<file path="src/rtl/ram_port_arbiter.sv">
// Three-requester round-robin arbiter for one solver RAM bank with IO priority and bounded locking.
// Grant is combinational in cycle t, RAM command registered at t+1, tagged read return at t+2; losers wait by holding req.
module ram_port_arbiter #(
  parameter int ADDR_W   = 12,
  parameter int DATA_W   = 64,
  parameter int MAX_LOCK = 8
) (
  input  logic              clk,
  input  logic              rst,
  input  logic              io_mode,
  input  logic              req0,
  input  logic              req1,
  input  logic              req2,
  input  logic              lock0,
  input  logic              lock1,
  input  logic              lock2,
  input  logic              wr0,
  input  logic              wr1,
  input  logic              wr2,
  input  logic [ADDR_W-1:0] addr0,
  input  logic [ADDR_W-1:0] addr1,
  input  logic [ADDR_W-1:0] addr2,
  input  logic [DATA_W-1:0] wdata0,
  input  logic [DATA_W-1:0] wdata1,
  input  logic [DATA_W-1:0] wdata2,
  output logic              gnt0,
  output logic              gnt1,
  output logic              gnt2,
  output logic              rvalid0,
  output logic              rvalid1,
  output logic              rvalid2,
  output logic [DATA_W-1:0] rdata,
  output logic              ram_en,
  output logic              ram_WR_RD,
  output logic [ADDR_W-1:0] ram_address,
  output logic [DATA_W-1:0] ram_wdata,
  input  logic [DATA_W-1:0] ram_rdata
);

  localparam int CW = 4;
  localparam logic [CW-1:0] MAX_LOCK_C = CW'(MAX_LOCK);

  logic [3:0]        req_x;
  logic [3:0]        lock_x;
  logic [1:0]        ptr_q;
  logic              lock_vld_q;
  logic [1:0]        lock_id_q;
  logic [CW-1:0]     lock_cnt_q;
  logic              ram_en_q;
  logic              ram_wr_q;
  logic [ADDR_W-1:0] ram_addr_q;
  logic [DATA_W-1:0] ram_wdata_q;
  logic              tag1_vld_q, tag2_vld_q;
  logic [1:0]        tag1_id_q, tag2_id_q;

  logic              gnt_vld_d;
  logic [1:0]        gnt_id_d;
  logic              lock_ok;
  logic              lock_expired;
  logic              wr_sel;
  logic              lock_sel;
  logic [ADDR_W-1:0] addr_sel;
  logic [DATA_W-1:0] wdata_sel;
  logic [2:0]        rr_pick;
  logic [2:0]        gnt_vec;

  // Padding to four bits lets a 2-bit id index the vector without range checks.
  assign req_x  = {1'b0, req2, req1, req0};
  assign lock_x = {1'b0, lock2, lock1, lock0};

  assign lock_expired = lock_vld_q && (lock_cnt_q >= MAX_LOCK_C);
  assign lock_ok      = lock_vld_q && req_x[lock_id_q] && !lock_expired;

  always_comb begin
    logic [1:0] idx;
    rr_pick = 3'b000;
    idx     = ptr_q;
    for (int k = 0; k < 3; k++) begin
      if (!rr_pick[2] && req_x[idx]) rr_pick = {1'b1, idx};
      idx = (idx == 2'd2) ? 2'd0 : idx + 2'd1;
    end
  end

  always_comb begin
    gnt_vld_d = 1'b0;
    gnt_id_d  = 2'd0;
    if (rst) begin
      if (io_mode && req0) begin
        gnt_vld_d = 1'b1;
        gnt_id_d  = 2'd0;
      end else if (lock_ok) begin
        gnt_vld_d = 1'b1;
        gnt_id_d  = lock_id_q;
      end else begin
        gnt_vld_d = rr_pick[2];
        gnt_id_d  = rr_pick[1:0];
      end
    end
  end

  always_comb begin
    wr_sel    = wr0;
    addr_sel  = addr0;
    wdata_sel = wdata0;
    case (gnt_id_d)
      2'd1: begin wr_sel = wr1; addr_sel = addr1; wdata_sel = wdata1; end
      2'd2: begin wr_sel = wr2; addr_sel = addr2; wdata_sel = wdata2; end
      default: ;
    endcase
  end

  assign lock_sel = lock_x[gnt_id_d];
  assign gnt_vec  = gnt_vld_d ? (3'b001 << gnt_id_d) : 3'b000;

  always_ff @(posedge clk or negedge rst) begin
    if (!rst) begin
      ptr_q       <= 2'd0;
      lock_vld_q  <= 1'b0;
      lock_id_q   <= 2'd0;
      lock_cnt_q  <= '0;
      ram_en_q    <= 1'b0;
      ram_wr_q    <= 1'b0;
      ram_addr_q  <= '0;
      ram_wdata_q <= '0;
      tag1_vld_q  <= 1'b0;
      tag1_id_q   <= 2'd0;
      tag2_vld_q  <= 1'b0;
      tag2_id_q   <= 2'd0;
    end else begin
      ram_en_q   <= gnt_vld_d;
      tag1_vld_q <= gnt_vld_d && !wr_sel;
      tag1_id_q  <= gnt_id_d;
      tag2_vld_q <= tag1_vld_q;
      tag2_id_q  <= tag1_id_q;
      if (gnt_vld_d) begin
        ram_wr_q    <= wr_sel;
        ram_addr_q  <= addr_sel;
        ram_wdata_q <= wdata_sel;
        ptr_q       <= (gnt_id_d == 2'd2) ? 2'd0 : gnt_id_d + 2'd1;
        // An expired lock forces one free arbitration before anyone can lock again.
        if (!lock_expired && lock_sel) begin
          lock_vld_q <= 1'b1;
          lock_id_q  <= gnt_id_d;
          lock_cnt_q <= (lock_vld_q && lock_id_q == gnt_id_d) ? lock_cnt_q + 1'b1 : CW'(1);
        end else begin
          lock_vld_q <= 1'b0;
          lock_cnt_q <= '0;
        end
      end else begin
        ram_wr_q   <= 1'b0;
        lock_vld_q <= 1'b0;
        lock_cnt_q <= '0;
      end
    end
  end

  assign {gnt2, gnt1, gnt0} = gnt_vec;
  assign ram_en      = ram_en_q;
  assign ram_WR_RD   = ram_wr_q;
  assign ram_address = ram_addr_q;
  assign ram_wdata   = ram_wdata_q;
  assign rdata       = ram_rdata;
  assign rvalid0     = tag2_vld_q && (tag2_id_q == 2'd0);
  assign rvalid1     = tag2_vld_q && (tag2_id_q == 2'd1);
  assign rvalid2     = tag2_vld_q && (tag2_id_q == 2'd2);

endmodule

</file>
<file path="config.mk">
export PLATFORM = ihp-sg13g2
export DESIGN_NAME = ram_port_arbiter
export DESIGN_NICKNAME = d
export VERILOG_FILES = /design/src/rtl/ram_port_arbiter.sv
export SDC_FILE = /design/constraint.sdc
export NUM_CORES = 1
export LEC_CHECK = 0
export ABC_CLOCK_PERIOD_IN_PS = 1500
export BUFFER_PORTS_ARGS = -buffer_cell sg13g2_buf_2
export CAP_MARGIN = 40
export CORE_UTILIZATION = 40
export CTS_CLUSTER_DIAMETER = 30
export DETAILED_ROUTE_END_ITERATION = 10
export GPL_TIMING_DRIVEN = 0
export PLACE_DENSITY = 0.83
export SYNTH_ARGS = -nofsm -noshare
export SYNTH_HDL_FRONTEND = slang
export SYNTH_SLANG_ARGS = --single-unit
</file>
<file path="constraint.sdc">
create_clock -name clk -period 1.5 [get_ports clk]
set_input_delay 0.225 -clock clk [delete_from_list [all_inputs] [get_ports clk]]
set_output_delay 0.225 -clock clk [all_outputs]
set_load 0.03 [all_outputs]
</file>
==> run_summary.xml, run 1 <==
<?xml version="1.0" encoding="UTF-8"?>
<metrics>
  <group name="floorplanning">
    <metric name="floorplan.initialDensity" unit="">0.414</metric>
    <metric name="die_width" unit="um">187</metric>
    <metric name="fp.dieH" unit="um">187</metric>
    <metric name="die_area" unit="um2">34900</metric>
    <metric name="rows" unit="">39</metric>
    <metric name="coreArea" unit="um2">22300</metric>
    <metric name="io_pins" unit="">452</metric>
    <metric name="floorplan.tapcells" unit="">0</metric>
  </group>
  <group name="logic_synthesis">
    <metric name="post-synth-top-area-cell" unit="">dfrbpq_1</metric>
    <metric name="synth.lib_cells_used.distinct" unit="">29</metric>
    <metric name="synth-seq-cells" unit="">93</metric>
    <metric name="synth_nets" unit="">885</metric>
    <metric name="yosys_warnings" unit="">1</metric>
    <metric name="netlist_top_cells_count" unit="">97 x buf_1, 93 x dfrbpq_1, 83 x o21ai_1</metric>
    <metric name="yosysSeqAreaShare" unit="">0.493</metric>
    <metric name="post-synth-top-count-cell" unit="">buf_1</metric>
    <metric name="top_cells_by_area_in_the_synthesized_netlist" unit="">dfrbpq_1 49%, a221oi_1 11%, o21ai_1 8.2%</metric>
    <metric name="post_synthesis_cell_area" unit="um2">9230</metric>
    <metric name="syn-mean-instance-area" unit="um2">15.9</metric>
    <metric name="synth_top_cell_area_share" unit="">0.493</metric>
    <metric name="syn_inst" unit="">581</metric>
    <metric name="top_ff_cell_synth" unit="">dfrbpq_1</metric>
  </group>
  <group name="power">
    <metric name="max-vdd-ir-drop" unit="mV">25.3</metric>
    <metric name="total_leakage_power" unit="uW">0.551</metric>
    <metric name="finalPower" unit="uW">11100</metric>
    <metric name="power_density" unit="nW/um2">673</metric>
  </group>
  <group name="cts">
    <metric name="hold_buffers" unit="">0</metric>
    <metric name="cts_max_path_buffers" unit="">2</metric>
    <metric name="clock_sinks" unit="">93</metric>
    <metric name="insertion_delay" unit="ns">0.30</metric>
    <metric name="numCtsBuffers" unit="">17</metric>
    <metric name="htree_num_levels" unit="">4</metric>
    <metric name="tritoncts" unit="">built</metric>
    <metric name="clk_pin_slew_worst_paths" unit="ns">0.03</metric>
    <metric name="clk_root_buffer_cell" unit="">buf_8</metric>
  </group>
  <group name="grt">
    <metric name="via_count_of_the_first_global_routing_pass" unit="">6720</metric>
    <metric name="wire_length_of_the_first_global_routing_pass" unit="mm">53.3</metric>
    <metric name="globalRouteOverflowTotal" unit="">0</metric>
    <metric name="grt_antenna_before_repair" unit="">0</metric>
    <metric name="pin_count_of_the_biggest_net_entering_global_routing" unit="">17</metric>
    <metric name="grt_resource_usage_total" unit="">0.140</metric>
  </group>
  <group name="hold_path">
    <metric name="holdPathEnd" unit="">ram_WR_RD$_DFF_PN0_</metric>
    <metric name="timing.hold.worst.class" unit="">in2reg</metric>
    <metric name="worst_hold_startpoint" unit="">wr0</metric>
    <metric name="min_delay_path_depth" unit="">3</metric>
  </group>
  <group name="setup_path">
    <metric name="worst_setup_path_end_kind" unit="">output port</metric>
    <metric name="worstSetupPathType" unit="">in2out</metric>
    <metric name="critPathArrivalTime" unit="ns">1.64</metric>
    <metric name="rr_worst_depth" unit="">15</metric>
    <metric name="reg2reg_from" unit="">lock_id_q[1]$_DFFE_PN0P_</metric>
    <metric name="reg2reg_to" unit="">ram_wdata[40]$_DFFE_PN0P_</metric>
    <metric name="critical_path_required" unit="ns">1.27</metric>
    <metric name="timing.critical_path.fanout_max" unit="">8</metric>
    <metric name="slack_of_the_worst_reg_to_reg_path" unit="ns">-0.33</metric>
    <metric name="timing.critical_path.from_type" unit="">input pin</metric>
  </group>
  <group name="timing">
    <metric name="worstMarginPinSlew" unit="ns">0.253</metric>
    <metric name="maxSlewViolCount" unit="">0</metric>
    <metric name="period_minus_slack" unit="ns">1.86</metric>
    <metric name="grt_setup_unrepaired" unit="">true</metric>
    <metric name="finalCritPeriodShare" unit="">1.24</metric>
    <metric name="drv_fanout" unit="">1</metric>
    <metric name="post-route-worst-setup-slack" unit="ns">-0.361</metric>
    <metric name="final.setup_skew" unit="ns">0.0105</metric>
    <metric name="hold_viol_final" unit="">0</metric>
    <metric name="max-slew-margin-rel" unit="">0.899</metric>
    <metric name="setup_violations" unit="">90</metric>
    <metric name="whs" unit="ns">0.125</metric>
    <metric name="max_clock_freq" unit="MHz">537</metric>
  </group>
  <group name="drt">
    <metric name="route.detailed.drc" unit="">0</metric>
    <metric name="postRouteAntennaNets" unit="">0</metric>
    <metric name="wl_per_cell" unit="um">35.0</metric>
    <metric name="detail_route.wirelength" unit="mm">38.9</metric>
    <metric name="dr.first_iter.drc_count" unit="">414</metric>
    <metric name="viasPerCell" unit="">5.80</metric>
    <metric name="dr.pass1.iters" unit="">4</metric>
    <metric name="dr_total_vias" unit="">6445</metric>
  </group>
  <group name="place">
    <metric name="weighted_congestion_reported_at_the_end_of_routability_driven_placement" unit="">0.654</metric>
    <metric name="dp_hpwl" unit="mm">30.2</metric>
    <metric name="place.detailed.instances" unit="">1027</metric>
    <metric name="numPortBuffers" unit="">387</metric>
  </group>
  <group name="final_layout">
    <metric name="antenna_cells" unit="">0</metric>
    <metric name="area_delta_synth_final" unit="%">78.6</metric>
    <metric name="design.final.nets" unit="">1415</metric>
    <metric name="layoutNonFillerInstCount" unit="">1112</metric>
    <metric name="fraction_of_layout_instances_using_a_drive_strength_above_1" unit="">0.470</metric>
  </group>
  <group name="outcome">
    <metric name="run_status" unit="">finished with violations</metric>
    <metric name="violations" unit="">max-fanout violations, negative setup slack</metric>
  </group>
  <group name="run">
    <metric name="maxCapViolations" unit="">0</metric>
  </group>
</metrics>
[logic make-up after synthesis]
group | Yosys count | share of synthesized area
compound gates | 186 | 0.230
simple gates | 177 | 0.161
buf+inv | 121 | 0.109
flops | 93 | 0.493
xor+xnor | 4 | 0.00629
[per-layer routing]
layer	up-vias	track usage	wire length, um
Metal4	0	0.000128	1500
Metal2	3052	0.342	20200
Metal1	3171	-	-
Metal3	222	0.227	17200
Metal5	-	0	0
[layout by cell type (no fill, tap or decap), types with 6 or more instances in the layout]
cell type / synthesis / layout
a21o_1: 6 / 6
a221oi_1: 67 / 67
a22oi_1: 24 / 24
and2_1: 67 / 67
buf_1: 97 / 138
buf_16: 0 / 58
buf_2: 6 / 409
buf_4: 2 / 6
buf_8: 7 / 29
dfrbpq_1: 93 / 89
inv_1: 8 / 11
nand2_1: 76 / 73
o21ai_1: 83 / 83
[sequential cells by signal (all words and copies together), names as in the netlist]
register	count
ram_wdata	64
tag2_id_q	2
lock_vld_q	1
tag2_vld_q	1
ptr_q	2
ram_WR_RD	1
tag1_id_q	2
lock_cnt_q	4
tag1_vld_q	1
ram_address	12
ram_en	1
lock_id_q	2
[worst max-delay path, stage by stage]
cell and delay, ns:
buf_4 0.10, buf_8 0.09, buf_4 0.13, buf_8 0.10, nand4_1 0.12, a221oi_1 0.15
buf_2 0.13, a21oi_2 0.05, inv_4 0.05, buf_16 0.08, buf_1 0.11, buf_16 0.10
buf_16 0.06, buf_16 0.06, buf_16 0.06
[power by group]
group          internal, uW  total (uW)  switching (uW)
combinational          2060        4190            2130
clock                  1600        2350             754
sequential             4290        4560             268
total                  7950       11100            3150
[per-stage QoR]
stage          area, um2  setup TNS, ns  setup WS [ns]   util
2_1_floorplan       9240              0         0.0383      -
3_3_place_gp       12800        -113.54          -1.31  0.572
3_5_place_dp       13200        -112.42          -1.57  0.591
4_1_cts            15900         -11.72         -0.232  0.714
5_1_grt            16500         -25.64         -0.462  0.740
6_report           16500         -17.96         -0.361  0.740
[how the worst max path moves through the flow]
stage / endpoint / cells after the start / from
floorplan: ram_wdata[21]$_DFFE_PN0P_ / 10 / lock_id_q[1]$_DFFE_PN0P_
global placement: gnt1 / 8 / rst
detailed placement: ram_wdata[51]$_DFFE_PN0P_ / 18 / rst
CTS: gnt0 / 10 / lock_id_q[1]$_DFFE_PN0P_
global route: gnt2 / 12 / lock_id_q[0]$_DFFE_PN0P_
finish: gnt2 / 15 / rst
[final cells by class]
class | count | area [um2]
multi-input cells | 367 | 3740
inverters | 9 | 54.4
fillers | 952 | 5800
repair buffers | 522 | 6250
plain buffers | 101 | 1110
flip-flops and latches | 93 | 4560
clock inverters | 3 | 16.3
clock buffers | 17 | 749
[what timing repair did]
action                     CTS  global route
setup endpoints to repair   92            89
gates resized for setup    183            72
pin swaps                   50            62
setup buffers               81            30
hold endpoints to repair     0             0
Note: power is estimated with default switching activity, not from simulation.
==> inputs of run 2 (changes only) <==
--- a/config.mk
+++ b/config.mk
@@ -8,6 +8,7 @@
 export ABC_CLOCK_PERIOD_IN_PS = 1500
 export BUFFER_PORTS_ARGS = -buffer_cell sg13g2_buf_2
 export CAP_MARGIN = 40
+export CORE_MARGIN = 18
 export CORE_UTILIZATION = 40
 export CTS_CLUSTER_DIAMETER = 30
 export DETAILED_ROUTE_END_ITERATION = 10
==> run 2 against run 1 <==
The run still ends with max-fanout violations, negative setup slack unresolved; sequential power about the same; count of clock-buffer cells in the layout did not move; hold slack improved by 0.0023 ns; combinational power fell by 6.4%; register-to-register slack improved by 0.04 ns; global-route usage decreased by 0.43 points; clock power about the same; sequential share of layout area grew 1.0 points; non-clock buffer count fell by 20; total power is 2.4% lower; flip-flop and latch count unchanged; critical path type is now reg2out; largest power group unchanged; highest routed layer is now Metal5.
==> run_summary.xml, run 2 (synthesis gave the netlist of run 1 again) <==
<?xml version="1.0" encoding="UTF-8"?>
<metrics>
  <group name="final_layout">
    <metric name="antenna_cells" unit="">0</metric>
    <metric name="layout_common_cells" unit="">401 x buf_2, 129 x buf_1, 90 x dfrbpq_1</metric>
    <metric name="layout.cells.most_common" unit="">buf_2</metric>
    <metric name="filler_cell_count" unit="">1020</metric>
    <metric name="design.final.nets" unit="">1395</metric>
    <metric name="utilization" unit="">0.711</metric>
    <metric name="layoutNonFillerInstCount" unit="">1092</metric>
    <metric name="largest_register_ff_count" unit="">64</metric>
    <metric name="fraction_of_layout_instances_using_a_drive_strength_above_1" unit="">0.462</metric>
    <metric name="area_delta_synth_final" unit="%">72.1</metric>
    <metric name="final_design_area_no_fill" unit="um2">15900</metric>
  </group>
  <group name="hold_path">
    <metric name="worst_hold_startpoint" unit="">wr0</metric>
    <metric name="timing.hold.worst.class" unit="">in2reg</metric>
    <metric name="holdPathEnd" unit="">ram_WR_RD$_DFF_PN0_</metric>
    <metric name="min_delay_path_depth" unit="">3</metric>
  </group>
  <group name="setup_path">
    <metric name="critical_path.n_buffers_inverters" unit="">9</metric>
    <metric name="reg2reg_to" unit="">ram_wdata[35]$_DFFE_PN0P_</metric>
    <metric name="rr_worst_depth" unit="">17</metric>
    <metric name="timing.critical_path.from_type" unit="">flip-flop</metric>
    <metric name="worst_setup_path_end_kind" unit="">output port</metric>
    <metric name="path_cells" unit="">buf_2, buf_8, nor3_2, nor2b_2, a221oi_1, buf_1, a21oi_2, inv_4, buf_16, buf_4, buf_16, buf_16, buf_8</metric>
    <metric name="critical_path_required" unit="ns">1.27</metric>
    <metric name="critPathArrivalTime" unit="ns">1.63</metric>
    <metric name="reg2reg_from" unit="">lock_id_q[1]$_DFFE_PN0P_</metric>
    <metric name="slack_of_the_worst_reg_to_reg_path" unit="ns">-0.29</metric>
    <metric name="worstSetupPathType" unit="">reg2out</metric>
    <metric name="timing.critical_path.slowest_cell_delay" unit="ns">0.20</metric>
    <metric name="critPathSlowestCell" unit="">dfrbpq_2</metric>
    <metric name="delay_heaviest_family_cp" unit="">buffers and inverters</metric>
    <metric name="crit_top_cell" unit="">buf_16</metric>
    <metric name="timing.critical_path.fanout_max" unit="">8</metric>
  </group>
  <group name="timing">
    <metric name="setup_violations" unit="">88</metric>
    <metric name="final.setup_skew" unit="ns">0.00465</metric>
    <metric name="worstMarginPinSlew" unit="ns">0.244</metric>
    <metric name="post-route-worst-setup-slack" unit="ns">-0.354</metric>
    <metric name="maxSlewViolCount" unit="">0</metric>
    <metric name="hold_viol_final" unit="">0</metric>
    <metric name="finalCritPeriodShare" unit="">1.24</metric>
    <metric name="drv_fanout" unit="">1</metric>
    <metric name="max-slew-margin-rel" unit="">0.903</metric>
    <metric name="period_minus_slack" unit="ns">1.85</metric>
    <metric name="max_clock_freq" unit="MHz">539</metric>
    <metric name="grt_setup_unrepaired" unit="">true</metric>
  </group>
  <group name="grt">
    <metric name="globalRouteOverflowTotal" unit="">0</metric>
    <metric name="wire_length_of_the_first_global_routing_pass" unit="mm">53.1</metric>
    <metric name="grt_antenna_before_repair" unit="">0</metric>
    <metric name="pin_count_of_the_biggest_net_entering_global_routing" unit="">17</metric>
    <metric name="via_count_of_the_first_global_routing_pass" unit="">6705</metric>
    <metric name="grt_resource_usage_total" unit="">0.135</metric>
  </group>
  <group name="floorplanning">
    <metric name="io_pins" unit="">452</metric>
    <metric name="die_width" unit="um">188</metric>
    <metric name="coreArea" unit="um2">22400</metric>
    <metric name="die_area" unit="um2">35300</metric>
    <metric name="floorplan.tapcells" unit="">0</metric>
    <metric name="fp.dieH" unit="um">188</metric>
    <metric name="floorplan.initialDensity" unit="">0.413</metric>
    <metric name="rows" unit="">39</metric>
  </group>
  <group name="drt">
    <metric name="route.detailed.drc" unit="">0</metric>
    <metric name="postRouteAntennaNets" unit="">0</metric>
    <metric name="viasPerCell" unit="">5.88</metric>
    <metric name="metal4_wirelength" unit="mm">1.90</metric>
    <metric name="dr.pass1.iters" unit="">5</metric>
    <metric name="dr.first_iter.drc_count" unit="">387</metric>
    <metric name="dr_total_vias" unit="">6426</metric>
    <metric name="wl_metal3" unit="mm">16.7</metric>
    <metric name="detail_route.wirelength" unit="mm">37.8</metric>
    <metric name="highest_layer" unit="">Metal5</metric>
    <metric name="wirelength_metal2" unit="mm">19.2</metric>
    <metric name="wl_per_cell" unit="um">34.6</metric>
  </group>
  <group name="cts">
    <metric name="htree_num_levels" unit="">4</metric>
    <metric name="numCtsBuffers" unit="">17</metric>
    <metric name="clock_sinks" unit="">93</metric>
    <metric name="clk_pin_slew_worst_paths" unit="ns">0.03</metric>
    <metric name="cts_max_path_buffers" unit="">2</metric>
    <metric name="insertion_delay" unit="ns">0.29</metric>
    <metric name="clk_root_buffer_cell" unit="">buf_8</metric>
    <metric name="tritoncts" unit="">built</metric>
    <metric name="hold_buffers" unit="">0</metric>
  </group>
  <group name="place">
    <metric name="numPortBuffers" unit="">387</metric>
    <metric name="placement.cell_area" unit="um2">13200</metric>
    <metric name="dp_hpwl" unit="mm">30.3</metric>
    <metric name="weighted_congestion_reported_at_the_end_of_routability_driven_placement" unit="">0.654</metric>
    <metric name="place.detailed.instances" unit="">1028</metric>
  </group>
  <group name="run">
    <metric name="maxCapViolations" unit="">0</metric>
  </group>
  <group name="power">
    <metric name="power_density" unit="nW/um2">682</metric>
    <metric name="total_leakage_power" unit="uW">0.575</metric>
    <metric name="max-vdd-ir-drop" unit="mV">19.1</metric>
  </group>
  <group name="outcome">
    <metric name="run_status" unit="">finished with violations</metric>
    <metric name="violations" unit="">max-fanout violations, negative setup slack</metric>
  </group>
</metrics>
==> run 2: cell count changes in the layout (fill, tap and decap cells not counted), moves of 5 or more <==
cell	delta
buf_1	-9
buf_16	-14
buf_2	-8
buf_4	+5
buf_8	+6
==> run 2: layer usage <==
layer	global-route usage	vias up
Metal4	0.00952	2
Metal2	0.331	3010
Metal3	0.215	286
Metal5	0	-
Metal1	-	3128
==> run 2: area by class of cell <==
| class | count | area [um2] | share of cell area |
|---|---|---|---|
| flip-flops and latches | 93 | 4560 | 0.287 |
| inverters | 9 | 54.4 | 0.00343 |
| multi-input cells | 367 | 3700 | 0.233 |
| plain buffers | 108 | 1420 | 0.0894 |
| repair buffers | 495 | 5390 | 0.339 |
| clock inverters | 3 | 16.3 | 0.00103 |
| clock buffers | 17 | 749 | 0.0472 |
==> run 2: through the flow <==
stage | setup TNS, ns | total power [uW] | hold slack [ns] | setup WS [ns]
2_1_floorplan | 0 | 6170 | 0.184 | 0.0383
3_3_place_gp | -111.55 | 7360 | 0.184 | -1.29
3_5_place_dp | -106.35 | 7520 | 0.184 | -1.45
4_1_cts | -8.30 | 10600 | 0.108 | -0.219
5_1_grt | -26.23 | 11200 | 0.115 | -0.447
6_report | -18.59 | 10800 | 0.127 | -0.354
==> run 2: how the worst max path moves through the flow <==
stage                                         from                         to  slack, ns  depth (start not counted)
after floorplan           lock_id_q[1]$_DFFE_PN0P_  ram_wdata[21]$_DFFE_PN0P_       0.04                         10
after global placement                         rst                       gnt1      -1.29                          8
after detailed placement                       rst  ram_wdata[39]$_DFFE_PN0P_      -1.45                         18
after CTS                 lock_id_q[1]$_DFFE_PN0P_                       gnt0      -0.22                         10
after global routing      lock_id_q[1]$_DFFE_PN0P_                       gnt2      -0.45                         13
final                     lock_id_q[1]$_DFFE_PN0P_                       gnt2      -0.35                         13
==> run 2: worst reg2reg max path: cells and delay by family (launching register included) <==
kind	cells	stage delay, ns
flip-flops	1	0.20
AO/OA/AOI/OAI	4	0.46
buffers and inverters	10	0.78
AND/OR/NAND/NOR	3	0.22
==> run 2: report_power, final <==
group | switching (uW) | total [uW] | internal, uW
clock network | 762 | 2360 | 1600
logic | 2060 | 3920 | 1870
registers | 266 | 4550 | 4290
total | 3080 | 10800 | 7760
==> run 2: timing repair <==
item	CTS	global route
gates resized for setup	154	52
pin swaps	45	35
setup buffers	60	16
setup endpoints to repair	93	89
